This design was run with a modified .lib file in place of the original IHP SG13G2 PDK's. Gate delays, capacitances and power were changed (see the excerpt below), so these are not the results of the original IHP SG13G2. The PDK's .lef, .gds and wire RC files are unchanged.

$ cat src/rtl/syntzulu_pkg.sv
// Shared definitions for the LIF layer scheduler.
//   sched_state_t : scheduler FSM states
//   DECAY_W       : width of the Q2.12 decay factor
//   DECAY_FRAC    : fractional bits of the decay factor
package syntzulu_pkg;

  localparam int unsigned DECAY_W    = 14;
  localparam int unsigned DECAY_FRAC = 12;

  typedef enum logic [2:0] {
    StIdle,
    StIssue,
    StDrain,
    StClear,
    StDone
  } sched_state_t;

endpackage

$ cat src/rtl/lif_layer_scheduler.sv
// Streams every neuron of a layer through one external LIF integrator, one neuron per cycle.
// A timestep reads membrane state and stimulus, feeds the integrator, writes results back in
// issue order and emits one event per spike. A clear sweep zeroes all membrane state instead.
//
// Ports:
//   clk, rst_n                       clock, asynchronous active-low reset
//   start, clear                     begin timestep (clear=0) or zero sweep (clear=1), IDLE only
//   detection, decay, threshold      per-layer config, latched on an accepted start
//   busy, done, spike_count          status; done pulses once at sweep end
//   mem_raddr/mem_rdata              state RAM read port (1-cycle latency)
//   stim_addr/stim_rdata             stimulus RAM read port (1-cycle latency)
//   mem_we/mem_waddr/mem_wdata       state RAM write port
//   int_*                            integrator inputs and outputs
//   spike_valid/spike_id             spike event stream, no backpressure
module lif_layer_scheduler
  import syntzulu_pkg::*;
#(
  parameter int unsigned WIDTH     = 25,
  parameter int unsigned N_NEURONS = 64,
  parameter int unsigned ADDR_W    = (N_NEURONS > 1) ? $clog2(N_NEURONS) : 1,
  parameter int unsigned PIPE_LAT  = 4
) (
  input  logic               clk,
  input  logic               rst_n,
  input  logic               start,
  input  logic               clear,
  input  logic               detection,
  input  logic [DECAY_W-1:0] decay,
  input  logic [WIDTH-1:0]   threshold,
  output logic               busy,
  output logic               done,
  output logic [ADDR_W:0]    spike_count,
  output logic [ADDR_W-1:0]  mem_raddr,
  input  logic [WIDTH-1:0]   mem_rdata,
  output logic [ADDR_W-1:0]  stim_addr,
  input  logic [WIDTH-1:0]   stim_rdata,
  output logic               mem_we,
  output logic [ADDR_W-1:0]  mem_waddr,
  output logic [WIDTH-1:0]   mem_wdata,
  output logic               int_en,
  output logic [WIDTH-1:0]   int_output_old,
  output logic [WIDTH-1:0]   int_stimolo,
  output logic [DECAY_W-1:0] int_decay,
  output logic [WIDTH-1:0]   int_threshold,
  output logic               int_detection,
  input  logic               int_valid,
  input  logic               int_spike,
  input  logic [WIDTH-1:0]   int_output_new,
  output logic               spike_valid,
  output logic [ADDR_W-1:0]  spike_id
);

  // Results are matched to addresses purely by arrival order, so the integrator must be a
  // fixed-latency pipeline.
  if (PIPE_LAT < 1) begin : g_bad_pipe_lat
    $error("lif_layer_scheduler: PIPE_LAT must be at least 1");
  end

  localparam logic [ADDR_W:0] LastIdx = (ADDR_W + 1)'(N_NEURONS - 1);

  sched_state_t       state_q;
  logic [ADDR_W:0]    rd_idx_q;
  logic [ADDR_W:0]    wb_idx_q;
  logic               int_en_q;
  logic [ADDR_W:0]    spike_count_q;
  logic               detection_q;
  logic [DECAY_W-1:0] decay_q;
  logic [WIDTH-1:0]   threshold_q;

  logic wb_fire;

  // Integrator results count only while a timestep is in flight.
  assign wb_fire = int_valid & ((state_q == StIssue) | (state_q == StDrain));

  always_ff @(posedge clk or negedge rst_n) begin
    if (!rst_n) begin
      state_q       <= StIdle;
      rd_idx_q      <= '0;
      wb_idx_q      <= '0;
      int_en_q      <= 1'b0;
      spike_count_q <= '0;
      detection_q   <= 1'b0;
      decay_q       <= '0;
      threshold_q   <= '0;
    end else begin
      // Read data for the address driven in ISSUE arrives one cycle later.
      int_en_q <= (state_q == StIssue);

      unique case (state_q)
        StIdle: begin
          if (start) begin
            detection_q   <= detection;
            decay_q       <= decay;
            threshold_q   <= threshold;
            spike_count_q <= '0;
            rd_idx_q      <= '0;
            wb_idx_q      <= '0;
            state_q       <= clear ? StClear : StIssue;
          end
        end
        StIssue: begin
          rd_idx_q <= rd_idx_q + 1'b1;
          if (rd_idx_q == LastIdx) state_q <= StDrain;
        end
        StDrain: ;
        StClear: begin
          wb_idx_q <= wb_idx_q + 1'b1;
          if (wb_idx_q == LastIdx) state_q <= StDone;
        end
        StDone:  state_q <= StIdle;
        default: state_q <= StIdle;
      endcase

      if (wb_fire) begin
        wb_idx_q <= wb_idx_q + 1'b1;
        if (int_spike) spike_count_q <= spike_count_q + 1'b1;
        if (wb_idx_q == LastIdx) state_q <= StDone;
      end
    end
  end

  always_comb begin
    mem_raddr   = '0;
    mem_we      = 1'b0;
    mem_waddr   = '0;
    mem_wdata   = '0;
    spike_valid = 1'b0;
    spike_id    = '0;

    if (state_q == StIssue) mem_raddr = rd_idx_q[ADDR_W-1:0];

    if (state_q == StClear) begin
      mem_we    = 1'b1;
      mem_waddr = wb_idx_q[ADDR_W-1:0];
    end else if (wb_fire) begin
      mem_we    = 1'b1;
      mem_waddr = wb_idx_q[ADDR_W-1:0];
      mem_wdata = int_output_new;
      if (int_spike) begin
        spike_valid = 1'b1;
        spike_id    = wb_idx_q[ADDR_W-1:0];
      end
    end
  end

  assign stim_addr      = mem_raddr;
  assign int_en         = int_en_q;
  // RAM data is forwarded unregistered; gating keeps the bus quiet outside issue slots.
  assign int_output_old = int_en_q ? mem_rdata : '0;
  assign int_stimolo    = int_en_q ? stim_rdata : '0;
  assign int_decay      = decay_q;
  assign int_threshold  = threshold_q;
  assign int_detection  = detection_q;
  assign spike_count    = spike_count_q;
  assign busy           = (state_q == StIssue) | (state_q == StDrain) | (state_q == StClear);
  assign done           = (state_q == StDone);

endmodule

$ cat config.mk
export PLATFORM = ihp-sg13g2
export DESIGN_NAME = lif_layer_scheduler
export DESIGN_NICKNAME = d
export VERILOG_FILES = /design/src/rtl/syntzulu_pkg.sv /design/src/rtl/lif_layer_scheduler.sv
export SDC_FILE = /design/constraint.sdc
export NUM_CORES = 1
export LEC_CHECK = 0
export BUFFER_PORTS_ARGS = -buffer_cell sg13g2_buf_2
export CAP_MARGIN = 5
export CORE_ASPECT_RATIO = 1.1
export CORE_MARGIN = 30
export CORE_UTILIZATION = 31
export CTS_CLUSTER_SIZE = 8
export DETAILED_ROUTE_END_ITERATION = 8
export LIB_FILES = /design/modified/sg13g2_stdcell_typ_1p20V_25C.lib
export SLEW_MARGIN = 10
export SYNTH_ARGS = -nofsm -noshare
export SYNTH_HDL_FRONTEND = slang
export SYNTH_SLANG_ARGS = --single-unit
export TNS_END_PERCENT = 20
$ cat constraint.sdc
create_clock -name clk -period 2.5 [get_ports clk]
set_input_delay 0.25 -clock clk [delete_from_list [all_inputs] [get_ports clk]]
set_output_delay 0.25 -clock clk [all_outputs]
set_load 0.01 [all_outputs]
$ cat ihp-sg13g2_excerpts/config.mk
# From ihp-sg13g2/config.mk (excerpt)
# A value set with ?= is a default, which the design's own settings replace.
export DONT_USE_CELLS += \
sg13g2_lgcp_1 \
sg13g2_sighold \
sg13g2_slgcp_1 \
sg13g2_dfrbp_2
export CORE_MARGIN ?= 17.5
export PLACE_DENSITY ?= 0.65
export MIN_ROUTING_LAYER    ?= Metal2
export MAX_ROUTING_LAYER    ?= Metal5
$ cat ihp-sg13g2_excerpts/tech.lef
# From ihp-sg13g2/lef/sg13g2_tech.lef (excerpt)
LAYER Metal2
  TYPE ROUTING ;
  DIRECTION VERTICAL ;
  PITCH 0.48 ;
  WIDTH 0.20 ;
END Metal2
LAYER Metal3
  TYPE ROUTING ;
  DIRECTION HORIZONTAL ;
  PITCH 0.42 ;
  WIDTH 0.20 ;
END Metal3
LAYER Metal4
  TYPE ROUTING ;
  DIRECTION VERTICAL ;
  PITCH 0.48 ;
  WIDTH 0.20 ;
END Metal4
LAYER Metal5
  TYPE ROUTING ;
  DIRECTION HORIZONTAL ;
  PITCH 0.42 ;
  WIDTH 0.20 ;
END Metal5
# From ihp-sg13g2/lef/sg13g2_stdcell.lef (excerpt)
SITE CoreSite
  CLASS CORE ;
  SIZE 0.48 BY 3.78 ;
END CoreSite
$ cat ihp-sg13g2_excerpts/setRC.tcl
# From ihp-sg13g2/setRC.tcl (excerpt)
# kohm/um and pF/um, for estimates until the routed wires are extracted.
set_layer_rc -layer Metal2 -resistance 2.53519E-03 -capacitance 1.69121E-04
set_layer_rc -layer Metal3 -resistance 1.54329E-03 -capacitance 1.82832E-04
set_layer_rc -layer Metal4 -resistance 6.31424E-04 -capacitance 1.66454E-04
set_layer_rc -layer Metal5 -resistance 6.84051E-04 -capacitance 8.57431E-05
set_wire_rc -signal -resistance 2.07259E-03 -capacitance 1.73072E-04
set_wire_rc -clock -resistance 2.48603E-03 -capacitance 1.44812E-04
$ cat ihp-sg13g2_excerpts/modified/cells.lib
/* modified .lib (not the original values) */
/* Excerpt of the modified library that the flow read. It holds, for a selection of cell families,
   the type with the most total area after synthesis of run 1. It also covers part of the worst
   setup path after synthesis of run 1. Delay tables are given for some arcs of that path, cut to
   the rows and columns near its slews and loads. Of an arc's conditions, only those that set its
   delay on the path are kept. Further tables are examples, with their first few index points only.
   Everything else is left out. */
/* /design/modified/sg13g2_stdcell_typ_1p20V_25C.lib (modified) */
library (sg13g2_stdcell_typ_1p20V_25C) {
  delay_model : table_lookup;
  capacitive_load_unit (1,pf);
  leakage_power_unit : "1pW";
  time_unit : "1ns";
  voltage_unit : "1V";
  nom_voltage : 1.2;
  power_lut_template (POWER_7x7ds1) {
    variable_1 : input_transition_time;
    variable_2 : total_output_net_capacitance;
  }
  lu_table_template (TIMING_DELAY_7x7ds1) {
    variable_1 : input_net_transition;
    variable_2 : total_output_net_capacitance;
  }
  power_lut_template (passive_POWER_7x1ds1) {
    variable_1 : input_transition_time;
  }
  cell (sg13g2_a21o_1) {
    area : 12.7008;
    cell_leakage_power : 202.619;
    pin (X) {
      direction : "output";
      function : "((A1*A2)+B1)";
      timing () {
        related_pin : "A1";
        timing_sense : positive_unate;
        timing_type : combinational;
        when : "!B1";
        cell_fall (TIMING_DELAY_7x7ds1) {
          index_1 ("0.0186, 0.0966");
          index_2 ("0.001, 0.0234, 0.039");
          values ( \
            "0.0975532, 0.16501, 0.202862", \
            "0.129229, 0.197404, 0.235442" \
          );
        }
      }
    }
    pin (A1) {
      direction : "input";
      capacitance : 0.0025817;
      rise_capacitance : 0.00257448;
      fall_capacitance : 0.00258893;
    }
    pin (A2) {
      direction : "input";
      capacitance : 0.00266697;
      rise_capacitance : 0.00270882;
      fall_capacitance : 0.00262512;
    }
    pin (B1) {
      direction : "input";
      capacitance : 0.00250005;
      rise_capacitance : 0.00256116;
      fall_capacitance : 0.00243894;
    }
  }
  cell (sg13g2_and2_1) {
    area : 9.072;
    cell_leakage_power : 188.526;
    pin (X) {
      direction : "output";
      function : "(A*B)";
      timing () {
        related_pin : "A";
        timing_sense : positive_unate;
        timing_type : combinational;
        cell_rise (TIMING_DELAY_7x7ds1) {
          index_1 ("0.0186, 0.0966, 0.174");
          index_2 ("0.001, 0.0234");
          values ( \
            "0.0510491, 0.104013", \
            "0.0758351, 0.129549", \
            "0.0921005, 0.14645" \
          );
        }
      }
      internal_power () {
        related_pin : "B";
        rise_power (POWER_7x7ds1) {
          index_1 ("0.0186, 0.0966");
          index_2 ("0.001, 0.0234");
          values ( \
            "0.00564186, 0.00593244", \
            "0.00546386, 0.00572398" \
          );
        }
      }
    }
    pin (A) {
      direction : "input";
      capacitance : 0.0021866;
      rise_capacitance : 0.00218816;
      fall_capacitance : 0.00218504;
    }
    pin (B) {
      direction : "input";
      capacitance : 0.00218106;
      rise_capacitance : 0.00222697;
      fall_capacitance : 0.00213516;
    }
  }
  cell (sg13g2_buf_1) {
    area : 7.2576;
    cell_leakage_power : 246.007;
    pin (X) {
      direction : "output";
      function : "A";
    }
    pin (A) {
      direction : "input";
      capacitance : 0.00158437;
      rise_capacitance : 0.00160491;
      fall_capacitance : 0.00156383;
    }
  }
  cell (sg13g2_buf_2) {
    area : 9.072;
    pin (X) {
      direction : "output";
      function : "A";
      timing () {
        related_pin : "A";
        timing_sense : positive_unate;
        timing_type : combinational;
        cell_fall (TIMING_DELAY_7x7ds1) {
          index_1 ("0.0186, 0.0966, 0.174");
          index_2 ("0.001, 0.0468");
          values ( \
            "0.0763096, 0.15321", \
            "0.121661, 0.200186", \
            "0.151477, 0.232384" \
          );
        }
      }
    }
    pin (A) {
      direction : "input";
      capacitance : 0.00183348;
      rise_capacitance : 0.0018641;
      fall_capacitance : 0.00180286;
    }
  }
  cell (sg13g2_dfrbpq_1) {
    area : 48.9888;
    cell_leakage_power : 1189.5;
    pin (Q) {
      direction : "output";
      function : "IQ";
      timing () {
        related_pin : "CLK";
        timing_sense : non_unate;
        timing_type : rising_edge;
        cell_rise (TIMING_DELAY_7x7ds1) {
          index_1 ("0.0186, 0.0966");
          index_2 ("0.001, 0.0234");
          values ( \
            "0.184448, 0.261436", \
            "0.228782, 0.306448" \
          );
        }
      }
    }
    pin (CLK) {
      direction : "input";
      capacitance : 0.00193878;
      rise_capacitance : 0.00207854;
      fall_capacitance : 0.00177571;
      internal_power () {
        rise_power (passive_POWER_7x1ds1) {
          index_1 ("0.0186, 0.0966, 0.174");
          values ( \
            "0.00894791, 0.00863501, 0.00865639" \
          );
        }
      }
    }
    pin (D) {
      direction : "input";
      capacitance : 0.000993734;
      rise_capacitance : 0.000986671;
      fall_capacitance : 0.0010008;
    }
    pin (RESET_B) {
      direction : "input";
      capacitance : 0.00356066;
      rise_capacitance : 0.00356761;
      fall_capacitance : 0.00355487;
    }
    ff (IQ,IQN) {
      clear : "RESET_B'";
      clocked_on : "CLK";
      next_state : "D";
    }
  }
  cell (sg13g2_inv_1) {
    area : 5.4432;
    cell_leakage_power : 124.746;
    pin (Y) {
      direction : "output";
      function : "!(A)";
      timing () {
        related_pin : "A";
        timing_sense : negative_unate;
        timing_type : combinational;
        cell_rise (TIMING_DELAY_7x7ds1) {
          index_1 ("0.0186, 0.0966, 0.174");
          index_2 ("0.001, 0.0234");
          values ( \
            "0.0217986, 0.0899907", \
            "0.0422234, 0.135022", \
            "0.0524269, 0.170692" \
          );
        }
      }
    }
    pin (A) {
      direction : "input";
      capacitance : 0.00246601;
      rise_capacitance : 0.00251051;
      fall_capacitance : 0.00242151;
    }
  }
  cell (sg13g2_mux2_1) {
    area : 18.144;
    cell_leakage_power : 364.582;
    pin (X) {
      direction : "output";
      function : "(!S*A0)+(S*A1)";
      timing () {
        related_pin : "A0";
        timing_sense : positive_unate;
        timing_type : combinational;
        cell_rise (TIMING_DELAY_7x7ds1) {
          index_1 ("0.0186, 0.0966, 0.174");
          index_2 ("0.001, 0.0234, 0.039");
          values ( \
            "0.111978, 0.212073, 0.27499", \
            "0.162314, 0.262881, 0.325934", \
            "0.196567, 0.2984, 0.361656" \
          );
        }
      }
      internal_power () {
        related_pin : "S";
        rise_power (POWER_7x7ds1) {
          index_1 ("0.0186, 0.0966, 0.174");
          index_2 ("0.001, 0.0234, 0.039");
          values ( \
            "0.00526453, 0.00548527, 0.00550122", \
            "0.00521155, 0.0054211, 0.00545498", \
            "0.00519345, 0.00536194, 0.00539767" \
          );
        }
      }
    }
    pin (A0) {
      direction : "input";
      capacitance : 0.00183516;
      rise_capacitance : 0.00186319;
      fall_capacitance : 0.00180713;
    }
    pin (A1) {
      direction : "input";
      capacitance : 0.00190384;
      rise_capacitance : 0.00193175;
      fall_capacitance : 0.00187593;
    }
    pin (S) {
      direction : "input";
      capacitance : 0.0033332;
      rise_capacitance : 0.00336375;
      fall_capacitance : 0.00330266;
    }
  }
  cell (sg13g2_nand2_1) {
    area : 7.2576;
    pin (Y) {
      direction : "output";
      function : "!(A*B)";
      timing () {
        related_pin : "B";
        timing_sense : negative_unate;
        timing_type : combinational;
        cell_fall (TIMING_DELAY_7x7ds1) {
          index_1 ("0.0186, 0.0966, 0.174");
          index_2 ("0.001, 0.0234, 0.039");
          values ( \
            "0.0476828, 0.174318, 0.260928", \
            "0.0811844, 0.224482, 0.312158", \
            "0.100601, 0.267048, 0.359043" \
          );
        }
      }
    }
    pin (A) {
      direction : "input";
      capacitance : 0.00193357;
      rise_capacitance : 0.00196152;
      fall_capacitance : 0.00190563;
    }
    pin (B) {
      direction : "input";
      capacitance : 0.00199534;
      rise_capacitance : 0.00207434;
      fall_capacitance : 0.00191633;
    }
  }
  cell (sg13g2_nand3_1) {
    area : 9.072;
    cell_leakage_power : 100.263;
    pin (Y) {
      direction : "output";
      function : "!(A*B*C)";
    }
    pin (A) {
      direction : "input";
      capacitance : 0.00192945;
      rise_capacitance : 0.00195355;
      fall_capacitance : 0.00190535;
    }
    pin (B) {
      direction : "input";
      capacitance : 0.00201636;
      rise_capacitance : 0.00208699;
      fall_capacitance : 0.00194573;
    }
    pin (C) {
      direction : "input";
      capacitance : 0.00199604;
      rise_capacitance : 0.00207717;
      fall_capacitance : 0.00191492;
    }
  }
  cell (sg13g2_nor2_1) {
    area : 7.2576;
    cell_leakage_power : 166.676;
    pin (Y) {
      direction : "output";
      function : "!(A+B)";
      timing () {
        related_pin : "A";
        timing_sense : negative_unate;
        timing_type : combinational;
        cell_rise (TIMING_DELAY_7x7ds1) {
          index_1 ("0.0186, 0.0966");
          index_2 ("0.001, 0.0234");
          values ( \
            "0.0377531, 0.155625", \
            "0.0590495, 0.183636" \
          );
        }
      }
    }
    pin (A) {
      direction : "input";
      capacitance : 0.00209807;
      rise_capacitance : 0.0020784;
      fall_capacitance : 0.00211773;
    }
    pin (B) {
      direction : "input";
      capacitance : 0.00201415;
      rise_capacitance : 0.00206501;
      fall_capacitance : 0.00196328;
    }
  }
  cell (sg13g2_o21ai_1) {
    area : 9.072;
    cell_leakage_power : 258.346;
    pin (Y) {
      direction : "output";
      function : "!((A1+A2)*B1)";
      timing () {
        related_pin : "A1";
        timing_sense : negative_unate;
        timing_type : combinational;
        cell_fall (TIMING_DELAY_7x7ds1) {
          index_1 ("0.0186, 0.0966, 0.174");
          index_2 ("0.001, 0.0234");
          values ( \
            "0.0648798, 0.197938", \
            "0.102497, 0.247177", \
            "0.12584, 0.288817" \
          );
        }
      }
    }
    pin (A1) {
      direction : "input";
      capacitance : 0.00259609;
      rise_capacitance : 0.00266742;
      fall_capacitance : 0.00252477;
    }
    pin (A2) {
      direction : "input";
      capacitance : 0.00257226;
      rise_capacitance : 0.00271621;
      fall_capacitance : 0.00242832;
    }
    pin (B1) {
      direction : "input";
      capacitance : 0.00247142;
      rise_capacitance : 0.00254071;
      fall_capacitance : 0.00240212;
    }
  }
  cell (sg13g2_xnor2_1) {
    area : 14.5152;
    cell_leakage_power : 327.209;
    pin (Y) {
      direction : "output";
      function : "!(A^B)";
      timing () {
        related_pin : "A";
        timing_sense : non_unate;
        timing_type : combinational;
        cell_rise (TIMING_DELAY_7x7ds1) {
          index_1 ("0.0186, 0.0966");
          index_2 ("0.001, 0.0234, 0.039");
          values ( \
            "0.0495005, 0.169638, 0.251476", \
            "0.0745634, 0.198911, 0.28108" \
          );
        }
      }
    }
    pin (A) {
      direction : "input";
      capacitance : 0.00444121;
      rise_capacitance : 0.00446743;
      fall_capacitance : 0.00441499;
    }
    pin (B) {
      direction : "input";
      capacitance : 0.00401976;
      rise_capacitance : 0.00403659;
      fall_capacitance : 0.00400294;
    }
  }
}
# results with the modified .lib
---- Cells and area after synthesis of run 1, for the excerpt's cell types ----
cells by type
  cell              number  area of all instances (sq um)
  dfrbpq_1          65      3184.3
  and2_1            93      843.7
  mux2_1            40      725.8
  o21ai_1           22      199.6
  buf_1             17      123.4
  nand3_1           12      108.9
  nor2_1            15      108.9
  nand2_1           13      94.3
  a21o_1            6       76.2
  xnor2_1           3       43.5
  inv_1             7       38.1
  buf_2             3       27.2
  other types (14)  37      466.1
  all cells         333     6040.0

---- Worst setup path after synthesis of run 1, arc by arc ----
No wires, ideal clock.
start of the path
  path kind ............................... register -> output
  clock arrival at the launching flip-flop .. 0.0000 ns
arcs
  cell      pins    edges       slew at the input (ns)  load capacitance (pF)  arc delay (ns)
  dfrbpq_1  CLK->Q  rise->rise  0.0000                  0.0184                 0.2335
  o21ai_1   A1->Y   rise->fall  0.0990                  0.0026                 0.1135
  a21o_1    A1->X   fall->fall  0.0615                  0.0018                 0.1174
  buf_2     A->X    fall->fall  0.0262                  0.0168                 0.1074
  inv_1     A->Y    fall->rise  0.0486                  0.0054                 0.0449
  buf_4     A->X    rise->rise  0.0380                  0.0310                 0.1323
  nand2_1   B->Y    rise->fall  0.0603                  0.0048                 0.0889
  inv_1     A->Y    fall->rise  0.0695                  0.0100                 0.0690
at the end point
  arrival ................................. 0.9069 ns
  required time ........................... 2.2500 ns
  setup slack ............................. 1.3431 ns

# results with the modified .lib
==> metrics.md, run 1 <==
| Metric | Value |
|---|---|
| Max-fanout violation count | `1` |
| Sw Share | `26.35%` |
| Period Utilization, post-route | `71.44%` |
| Avg Vias per Cell | `5.081` |
| Setup Skew | `0.002078 ns` |
| Synth Net Count | `454` |
| Fin. Hold Viols | `0` |
| Synthesized area per cell | `18.14 um2` |
| Clk sink count | `65` |
| Max_cap viols | `0` |
| Routed len/inst | `32.69 um` |
| Max-slew headroom | `80.85%` |
| Max FO, Critical Path | `8` |
| Slew Viols, Final | `0` |
| Post-CTS setup buffer count | `0` |
| Fmax achieved | `0.5599 GHz` |
| Cell Int Power | `3.057 mW` |
| Hold-fix buffers at CTS | `0` |
| Worst r2r path cells | `6` |
| Clock power share | `28.9%` |
| ANT nets after route | `0` |
| GPL Wtd Cong | `0.6398` |
| R2R Path Start | `state_q[0]` |
| Flop2flop setup slack | `0.88 ns` |
| FP Rows | `38` |
| Seq/Total Area, Yosys | `52.72%` |
| H-Tree Depth | `4` |
| # port buffers | `271` |
| Root buf cell | `buf_8` |
| Tap cells | `0` |
| Worst Tran Pin Value | `0.4801 ns` |
| Hold path start | `threshold[13]` |
| DR pass1 iterations | `4` |
| DRC violations left | `0` |
| Violated checks | `fanout limit` |
| Critical Path RT | `2.25 ns` |
| Routed via count | `3257` |
| Clock buffer count from CTS | `17` |
| Pre-CTS setup slack | `0.8997 ns` |
| Flops & latches, synth | `65` |
| Die Ht | `206.4 um` |
| Hold endpoint | `int_threshold[13]` |
| Grt total ovfl | `0` |
| Starting Density | `31.74%` |
| Sw Pwr | `1.094 mW` |
| Unrepaired setup endpoints after global routing | `false` |
| Core Footprint | `19030 um2` |
| CP Capture Type | `primary output` |
| Ys Warns | `1` |
| Register clock-pin slew on the reported worst setup and hold paths | `0.03 ns` |
| FF-to-FF End | `int_threshold[23]` |
| DR iter-0 viols | `90` |
| Worst hold-check path type | `input port to flop` |
| Hold path cells | `2` |
| Worst setup margin | `0.7141 ns` |
| Final min period | `1.786 ns` |
| Worst vdd ir | `5.115 mV` |
| Critical path launch point type | `flop` |
| CTS max path bufs | `2` |
| Share of layout cells above drive strength 1 | `48.05%` |
| Synth-to-layout area growth | `54.46%` |
| Total GRT Usage | `6.798%` |
| ANT cells | `0` |
| Sequential share of power | `42.7%` |
| Die Wd | `193.1 um` |
| Final wirelength | `20950 um` |
| Final setup vio count | `0` |
| Worst Path Class, Setup | `flop to primary output` |
| Vias in the first global route | `3542` |
| Syn Inst Count | `333` |
| Post-CTS sizing | `0` |
| Mapped Area | `6040 um2` |
| Detailed placement HPWL | `18450 um` |
| Status | `complete, but fails checks` |
| CTS tree | `built` |
| Worst-Skew Late Latency | `0.31 ns` |
| Largest net degree at the start of global routing | `17` |
| Post-synthesis cell type count | `26` |
| Setup_tns | `0 ns` |
| CP startpoint | `state_q[0]` |
| Nets | `749` |
| Die area | `39850 um2` |
| I/O pin cnt | `272` |
| Pwr/cell area | `445.0 nW/um2` |
| Logic pwr share | `28.3%` |
| Final Util | `49.03%` |
| Worst Path Arrival | `1.54 ns` |
| Global-route wire length before repair | `28720 um` |
| Leakage | `903.8 nW` |
| Antenna violations before repair | `0` |
[per-layer routing]
metal	up-vias	global-route usage, %	part of all wire [%]	wire (um)
Metal4	0	0	0.88	184
Metal1	1752	-	-	-
Metal2	1487	14.85	46	9534
Metal3	18	12.51	54	11230
Metal5	-	0	0	0
[logic make-up after synthesis]
group / after synthesis / synth area share [%]
and+or+nand+nor: 149 / 22.17
AOI/OAI and AO/OA: 37 / 6.035
buffers and inverters: 36 / 5.617
xor gates and xnor gates: 6 / 1.442
DFF: 65 / 52.72
muxes: 40 / 12.02
[power by group through the flow]
stage	registers (mW)	clock network (mW)	logic, mW
2_1_floorplan	1.80	0	0.529
3_3_place_gp	1.78	0	1.18
3_5_place_dp	1.78	0	1.20
4_1_cts	1.78	1.22	1.20
5_1_grt	1.81	1.26	1.31
6_report	1.77	1.20	1.18
[final cells by class]
type | instances | area [um2]
fill | 1079 | 9700
sequential | 65 | 3184
timing repair buffer | 304 | 2698
multi-input combinational | 232 | 2517
clock buffer | 32 | 885.4
inverter | 8 | 45.36
[worst max-delay path, stage by stage, from the launching register on]
cell	delay, ns
dfrbpq_1	0.30
o21ai_1	0.11
a21o_1	0.19
inv_1	0.13
buf_1	0.20
nand2_1	0.13
inv_1	0.05
buf_2	0.11
[how the worst max path moves through the flow]
| stage | end | slack [ns] | cells after the start |
|---|---|---|---|
| final | mem_waddr[0] | 0.71 | 7 |
| after global placement | int_decay[1] | 0.98 | 6 |
| after floorplan | mem_waddr[0] | 1.34 | 7 |
| after CTS | mem_waddr[0] | 0.71 | 7 |
| after global routing | mem_waddr[0] | 0.52 | 7 |
| after detailed placement | int_threshold[23] | 0.90 | 6 |
[state kept, by name, indices dropped and copies added (netlist names)]
name and count:
int_threshold 25, state_q 3, wb_idx_q 7, rd_idx_q 7, int_decay 14, spike_count 7, int_detection 1, int_en 1
[per-stage QoR]
stage | hold WS (ns) | cell area [um2] | cells | power [mW]
floorplan | 0.2813 | 6040 | 333 | 2.332
global placement | 0.2955 | 8444 | 609 | 2.958
detailed placement | 0.2997 | 8444 | 609 | 2.978
CTS | 0.1696 | 9330 | 641 | 4.198
global route | 0.1617 | 9330 | 641 | 4.384
finish | 0.1863 | 9330 | 641 | 4.152
[synthesized netlist by cell type]
| cell | count | share of area, % |
|---|---|---|
| a21o_1 | 6 | 1.3 |
| buf_1 | 17 | 2.0 |
| buf_8 | 3 | 1.2 |
| buf_4 | 5 | 1.2 |
| mux2_1 | 40 | 12 |
| nand2b_1 | 2 | 0.30 |
| dfrbpq_1 | 65 | 53 |
| and2_1 | 93 | 14 |
| nand4_1 | 3 | 0.54 |
| nand3_1 | 12 | 1.8 |
| and4_1 | 4 | 0.96 |
| a22oi_1 | 4 | 0.72 |
| buf_2 | 3 | 0.45 |
| a21oi_1 | 5 | 0.75 |
| inv_1 | 7 | 0.63 |
| nor2b_1 | 1 | 0.15 |
| nand3b_1 | 1 | 0.21 |
| xor2_1 | 3 | 0.72 |
| nor2_1 | 15 | 1.8 |
| nand2_1 | 13 | 1.6 |
| inv_2 | 1 | 0.12 |
| nor2_2 | 2 | 0.36 |
| nor3_1 | 1 | 0.15 |
| nand2_2 | 2 | 0.36 |
| o21ai_1 | 22 | 3.3 |
| xnor2_1 | 3 | 0.72 |
[cells in the final DEF (no fill, tap or decap)]
cell,n
a22oi_1,4
and2_1,93
mux2_1,40
buf_16,16
nor3_1,1
dfrbpq_1,65
buf_8,1
nor2b_1,1
and4_1,4
nand4_1,3
buf_2,286
nand3b_1,1
xor2_1,3
nand2_1,13
inv_2,1
nand2b_1,2
a21o_1,6
inv_1,7
buf_1,33
nand3_1,12
o21ai_1,22
nor2_1,15
nor2_2,2
a21oi_1,5
xnor2_1,3
nand2_2,2
No activity file was read; power rests on OpenSTA's default activity.
==> run 2: changes to the inputs <==
==> constraint.sdc (replaced) <==
create_clock -name clk -period 1.85 [get_ports clk]
set_input_delay 0.185 -clock clk [delete_from_list [all_inputs] [get_ports clk]]
set_output_delay 0.185 -clock clk [all_outputs]
set_load 0.01 [all_outputs]
# results with the modified .lib
==> run 2 against run 1 <==
Effect of this change:
- the run still ends with fanout limit unresolved
- power increased by 35%
- sequential power rose by 35%
- setup slack got worse by 0.50 ns
- die area did not move
- sequential share of layout area is 0.14 points lower
- cell area rose by 0.41%
- register-to-register slack got worse by 0.44 ns
- first-iteration DRC count fell by 18%
- global-route usage about the same
- clock skew hardly changed
- utilization grew 0.20 points
- routed wire length up 0.54%
- critical endpoint is now mem_waddr[2]
- highest routed layer unchanged
==> metrics.md, run 2 (synthesis results as in run 1) <==
| Metric | Value |
|---|---|
| Status | `complete, but fails checks` |
| Violated checks | `fanout limit` |
| FP Rows | `38` |
| GPL Wtd Cong | `0.6439` |
| Slowest-stage cell, CP | `dfrbpq_1` |
| Post-CTS sizing | `0` |
| Fmax achieved | `0.6120 GHz` |
| Die Wd | `193.1 um` |
| Hold path start | `decay[3]` |
| # port buffers | `271` |
| Routed len/inst | `32.61 um` |
| Setup Skew | `0.002402 ns` |
| ANT nets after route | `0` |
| Worst path buffer plus inverter count | `3` |
| Die Ht | `206.4 um` |
| Crit-path cells | `o21ai_1 > a21o_1 > inv_1 > buf_1 > and2_1 > buf_2` |
| Worst Path Arrival | `1.45 ns` |
| Critical Path RT | `1.66 ns` |
| Worst hold-check path type | `input port to flop` |
| Root buf cell | `buf_8` |
| Starting Density | `31.74%` |
| Max_cap viols | `0` |
| Largest net degree at the start of global routing | `17` |
| DR iter-0 viols | `74` |
| R2R Path Start | `state_q[0]` |
| CP Capture Point | `mem_waddr[2]` |
| FF-to-FF End | `state_q[0]` |
| H-Tree Depth | `4` |
| CP Capture Type | `primary output` |
| DRC violations left | `0` |
| Die area | `39850 um2` |
| Leakage | `893.3 nW` |
| Unrepaired setup endpoints after global routing | `false` |
| Post-CTS setup buffer count | `0` |
| Worst-Skew Late Latency | `0.32 ns` |
| Synth-to-layout area growth | `55.09%` |
| Max-fanout violation count | `1` |
| Fin. Hold Viols | `0` |
| Routed via count | `3266` |
| CP startpoint | `state_q[1]` |
| Total GRT Usage | `6.818%` |
| Setup_tns | `0 ns` |
| Final wirelength | `21070 um` |
| Worst vdd ir | `4.766 mV` |
| Period Utilization, post-route | `88.33%` |
| Grt total ovfl | `0` |
| Share of layout cells above drive strength 1 | `47.83%` |
| ANT cells | `0` |
| Nets | `754` |
| Detailed placement HPWL | `18560 um` |
| Flop2flop setup slack | `0.44 ns` |
| CP delay by family, top | `buffers and inverters` |
| Final total power | `5.606 mW` |
| Levels on crit path | `6` |
| Clk sink count | `65` |
| CTS tree | `built` |
| Vias in the first global route | `3464` |
| DR pass1 iterations | `4` |
| Avg Vias per Cell | `5.056` |
| Clock buffer count from CTS | `17` |
| Register clock-pin slew on the reported worst setup and hold paths | `0.03 ns` |
| Worst Path Class, Setup | `flop to primary output` |
| CTS max path bufs | `2` |
| Most frequent cells in the layout | `buf_2 (287), and2_1 (93), dfrbpq_1 (65)` |
| Core Footprint | `19030 um2` |
| Commonest non-fill, non-tap cell in the layout | `buf_2` |
| Final min period | `1.634 ns` |
| Max FO, Critical Path | `8` |
| Crit path largest cell delay | `0.26 ns` |
| Max-slew headroom | `87.85%` |
| Worst Tran Pin Value | `0.3047 ns` |
| Critical path launch point type | `flop` |
| Antenna violations before repair | `0` |
| Tap cells | `0` |
| I/O pin cnt | `272` |
| Pwr/cell area | `598.4 nW/um2` |
| Slew Viols, Final | `0` |
| Worst r2r path cells | `6` |
| Final setup vio count | `0` |
| Largest register FFs | `25` |
| Global-route wire length before repair | `28420 um` |
| Hold-fix buffers at CTS | `0` |
[run 2: cell types whose count changed in the layout (fill, tap and decap cells not counted), sizes merged]
cell  change
buf       +5
[run 2: how the worst min path moves through the flow]
stage                               to  slack, ns  cells after the start
after floorplan             state_q[2]       0.28                      1
after global placement      state_q[2]       0.29                      1
after detailed placement    state_q[2]       0.30                      1
after CTS                 int_decay[3]        0.1                      2
after global routing      int_decay[2]       0.09                      2
final                     int_decay[3]       0.12                      2
[run 2: metal layers]
metal / wire [um] / track usage, % / vias up
Metal4: 147 / 0 / 0
Metal1: - / - / 1770
Metal3: 11270 / 12.76 / 30
Metal5: 0 / 0 / -
Metal2: 9648 / 14.63 / 1466
[run 2: area by class of cell]
type / count / area (um2)
fillers: 1104 / 9662
flip-flops and latches: 65 / 3184
repair buffers: 309 / 2736
multi-input cells: 232 / 2517
clock buffers: 32 / 885.4
inverters: 8 / 45.36
[run 2: worst reg2reg max path, stage by stage, from the launching register on]
cell      delay (ns)
dfrbpq_1        0.27
nor2_2          0.09
nand3b_1        0.26
buf_1           0.29
o21ai_1         0.16
a21oi_1         0.08
o21ai_1         0.12
[run 2: stage by stage]
stage | util (%) | cells | cell area, um2 | worst slack [ns] | hold WS [ns]
6_report | 49.23 | 646 | 9368 | 0.2160 | 0.1173
5_1_grt | 49.23 | 646 | 9368 | 0.04671 | 0.08924
4_1_cts | 49.23 | 646 | 9368 | 0.1999 | 0.09882
3_5_place_dp | 44.57 | 614 | 8482 | 0.4473 | 0.2985
3_3_place_gp | 44.57 | 614 | 8482 | 0.5178 | 0.2935
2_1_floorplan | - | 333 | 6040 | 0.7030 | 0.2813
[run 2: report_power, final]
part | internal (mW) | switching, mW
Combinational | 0.743 | 0.848
Sequential | 2.17 | 0.226
Clock | 1.23 | 0.395
==> run 3: changes to the inputs <==
--- a/config.mk
+++ b/config.mk
@@ -5,6 +5,7 @@
 export SDC_FILE = /design/constraint.sdc
 export NUM_CORES = 1
 export LEC_CHECK = 0
+export ABC_AREA = 1
 export BUFFER_PORTS_ARGS = -buffer_cell sg13g2_buf_2
 export CAP_MARGIN = 5
 export CORE_ASPECT_RATIO = 1.1
# results with the modified .lib
==> run 3 against run 2 <==
Effect of this change:
- the flow still finishes with violations (fanout limit)
- largest power group unchanged
- register-to-register slack got worse by 0.02 ns
- utilization up 0.095 points
- final cell count is 2.6% higher
- critical path depth rose by 3
- sequential power is 2% lower
- clock power about the same
- largest cell class unchanged
- first-iteration DRC count increased by 22%
- via count down 0.95%
- sequential share of layout area decreased by 0.066 points
- setup slack worse by 0.012 ns
==> metrics.md, run 3 <==
| Metric | Value |
|---|---|
| Setup_tns | `0 ns` |
| Starting Density | `31.78%` |
| # port buffers | `271` |
| Pwr/cell area | `632.7 nW/um2` |
| Avg Vias per Cell | `4.879` |
| Worst hold-check path type | `input port to flop` |
| Final Instance Area | `9386 um2` |
| Most frequent cell after synthesis | `dfrbpq_1` |
| Worst Path Arrival | `1.46 ns` |
| Leakage | `900.9 nW` |
| ANT cells | `0` |
| Routed len/inst | `32.00 um` |
| Ys Warns | `1` |
| Largest register FFs | `25` |
| Total GRT Usage | `6.830%` |
| Antenna violations before repair | `0` |
| Dominant synthesized flop cell | `dfrbpq_1` |
| Final Non-Filler Cells | `663` |
| Unrepaired setup endpoints after global routing | `false` |
| GPL Wtd Cong | `0.6361` |
| Mapped Area | `6047 um2` |
| GRT Metal4 Usage | `0%` |
| Commonest non-fill, non-tap cell in the layout | `buf_2` |
| Final wirelength | `21220 um` |
| Final setup vio count | `0` |
| Share of layout cells above drive strength 1 | `49.32%` |
| Synth top area cells | `dfrbpq_1 (53%), mux2_1 (12%), and2_1 (7.8%), nor2_1 (4.8%), nor2b_1 (4.4%)` |
| Violated checks | `fanout limit` |
| Most frequent cells in the layout | `buf_2 (288), dfrbpq_1 (65), and2_1 (52)` |
| Synthesized area per cell | `17.23 um2` |
| Hold-fix buffers at CTS | `0` |
| Cell Area, Placed | `8500 um2` |
| Worst Tran Pin Value | `0.2277 ns` |
| Max FO, Critical Path | `8` |
| CP Capture Type | `primary output` |
| DR pass1 iterations | `4` |
| Die Ht | `206.5 um` |
| Top cell type's share of synthesized area | `52.66%` |
| Final min period | `1.646 ns` |
| Flops & latches, synth | `65` |
| Status | `complete, but fails checks` |
| H-Tree Depth | `4` |
| Vias in the first global route | `3415` |
| Most Used Layer, Global Route | `Metal2` |
| Slew Viols, Final | `0` |
| Core Footprint | `19030 um2` |
| Post-synthesis cell type count | `26` |
| Top cell type by total area after synthesis | `dfrbpq_1` |
| Critical Path RT | `1.66 ns` |
| Seq/Total Area, Yosys | `52.66%` |
| Routed via count | `3235` |
| CTS max path bufs | `2` |
| Die Wd | `193.2 um` |
| Max-fanout violation count | `1` |
| Setup Skew | `0.002997 ns` |
| Critical path launch point type | `flop` |
| Post-CTS sizing | `0` |
| Max-slew headroom | `90.92%` |
| Syn Inst Count | `351` |
| FP Rows | `38` |
| Worst Path Class, Setup | `flop to primary output` |
| Synth cell count leaders | `dfrbpq_1 (65), and2_1 (52), mux2_1 (40), nor2_1 (40), inv_1 (39)` |
| Placed instance count | `631` |
| Clk sink count | `65` |
| Tap cells | `0` |
| DR iter-0 viols | `90` |
| Worst-Skew Late Latency | `0.32 ns` |
| Synth-to-layout area growth | `55.21%` |
| Flop2flop setup slack | `0.42 ns` |
| Register clock-pin slew on the reported worst setup and hold paths | `0.03 ns` |
| ANT nets after route | `0` |
| Nets | `771` |
| DRC violations left | `0` |
| Fmax achieved | `0.6076 GHz` |
| Final total power | `5.938 mW` |
| Root buf cell | `buf_8` |
| Fin. Hold Viols | `0` |
| Period Utilization, post-route | `88.96%` |
| Grt total ovfl | `0` |
| Worst vdd ir | `7.731 mV` |
| Metal3 Usage GRT | `11.55%` |
| Clock buffer count from CTS | `17` |
| Largest net degree at the start of global routing | `17` |
| Synth Net Count | `472` |
| CTS tree | `built` |
| Post-CTS setup buffer count | `0` |
| GR Layer Usage Metal2 | `16.22%` |
| Max_cap viols | `0` |
| I/O pin cnt | `272` |
| Global-route wire length before repair | `28640 um` |
| Die area | `39890 um2` |
| Detailed placement HPWL | `18730 um` |
==> run 3: changes by cell type after synthesis, moves of 4 or more <==
cell	change
and4_1	-4
o21ai_1	-22
a21oi_1	+15
buf_4	-4
nand2_1	-10
inv_1	+32
and2_1	-41
a21o_1	-6
nor2b_1	+28
nor2_2	+7
nor3_1	+7
nand3_1	-9
nor2_1	+25
==> run 3: worst paths after layout <==
kind	from	to	cells past startpoint
setup / recovery	state_q[0]	mem_wdata[12]	9
hold / removal	threshold[24]	int_threshold[24]	2
setup reg to reg	state_q[1]	int_decay[3]	6
hold reg to reg	rd_idx_q[5]	rd_idx_q[5]	2
max in group asynchronous	rst_n	rd_idx_q[4]	3
min in group asynchronous	rst_n	int_decay[8]	1
==> run 3: area by class of cell <==
| cell class | count | area, um2 |
|---|---|---|
| Fill cell | 1090 | 9644 |
| Sequential cell | 65 | 3184 |
| Timing Repair Buffer | 301 | 2680 |
| Multi-Input combinational cell | 221 | 2373 |
| Clock buffer | 32 | 885.4 |
| Inverter | 44 | 263.1 |
==> run 3: logic make-up (layout without fill, tap and decap cells) <==
logic type,Yosys count,after routing,share of synthesized area [%]
buffers and inverters,65,377,8.101
DFF,65,65,52.66
xor gates and xnor gates,1,1,0.2400
and+or+nand+nor,154,154,22.86
AOI/OAI and AO/OA,26,26,4.137
muxes,40,40,12.00
==> run 3: metrics by stage <==
step	hold WS, ns	util [%]	setup WS (ns)
2_1_floorplan	0.2922	-	0.8215
3_3_place_gp	0.3147	44.67	0.4414
3_5_place_dp	0.3099	44.67	0.3877
4_1_cts	0.09150	49.32	0.1761
5_1_grt	0.07996	49.32	0.02410
6_report	0.1118	49.32	0.2043
==> run 3: critical path, stage by stage, from the launching register on <==
cell and delay, ns:
dfrbpq_1 0.26, inv_4 0.05, nor3_2 0.13, nor2_2 0.08
nor2_2 0.06, inv_2 0.06, buf_1 0.14, buf_1 0.17
nor2b_1 0.07, buf_2 0.12
==> run 3: layer usage <==
metal / vias to the layer above / routed length [um]
Metal1: 1773 / -
Metal2: 1450 / 11080
Metal4: 0 / 46
Metal5: - / 0
Metal3: 12 / 10100
==> run 3: power breakdown <==
group	total, mW	internal [mW]	switching [mW]
clock network	1.64	1.23	0.415
logic	1.95	0.878	1.07
registers	2.35	2.17	0.177
total	5.94	4.28	1.66
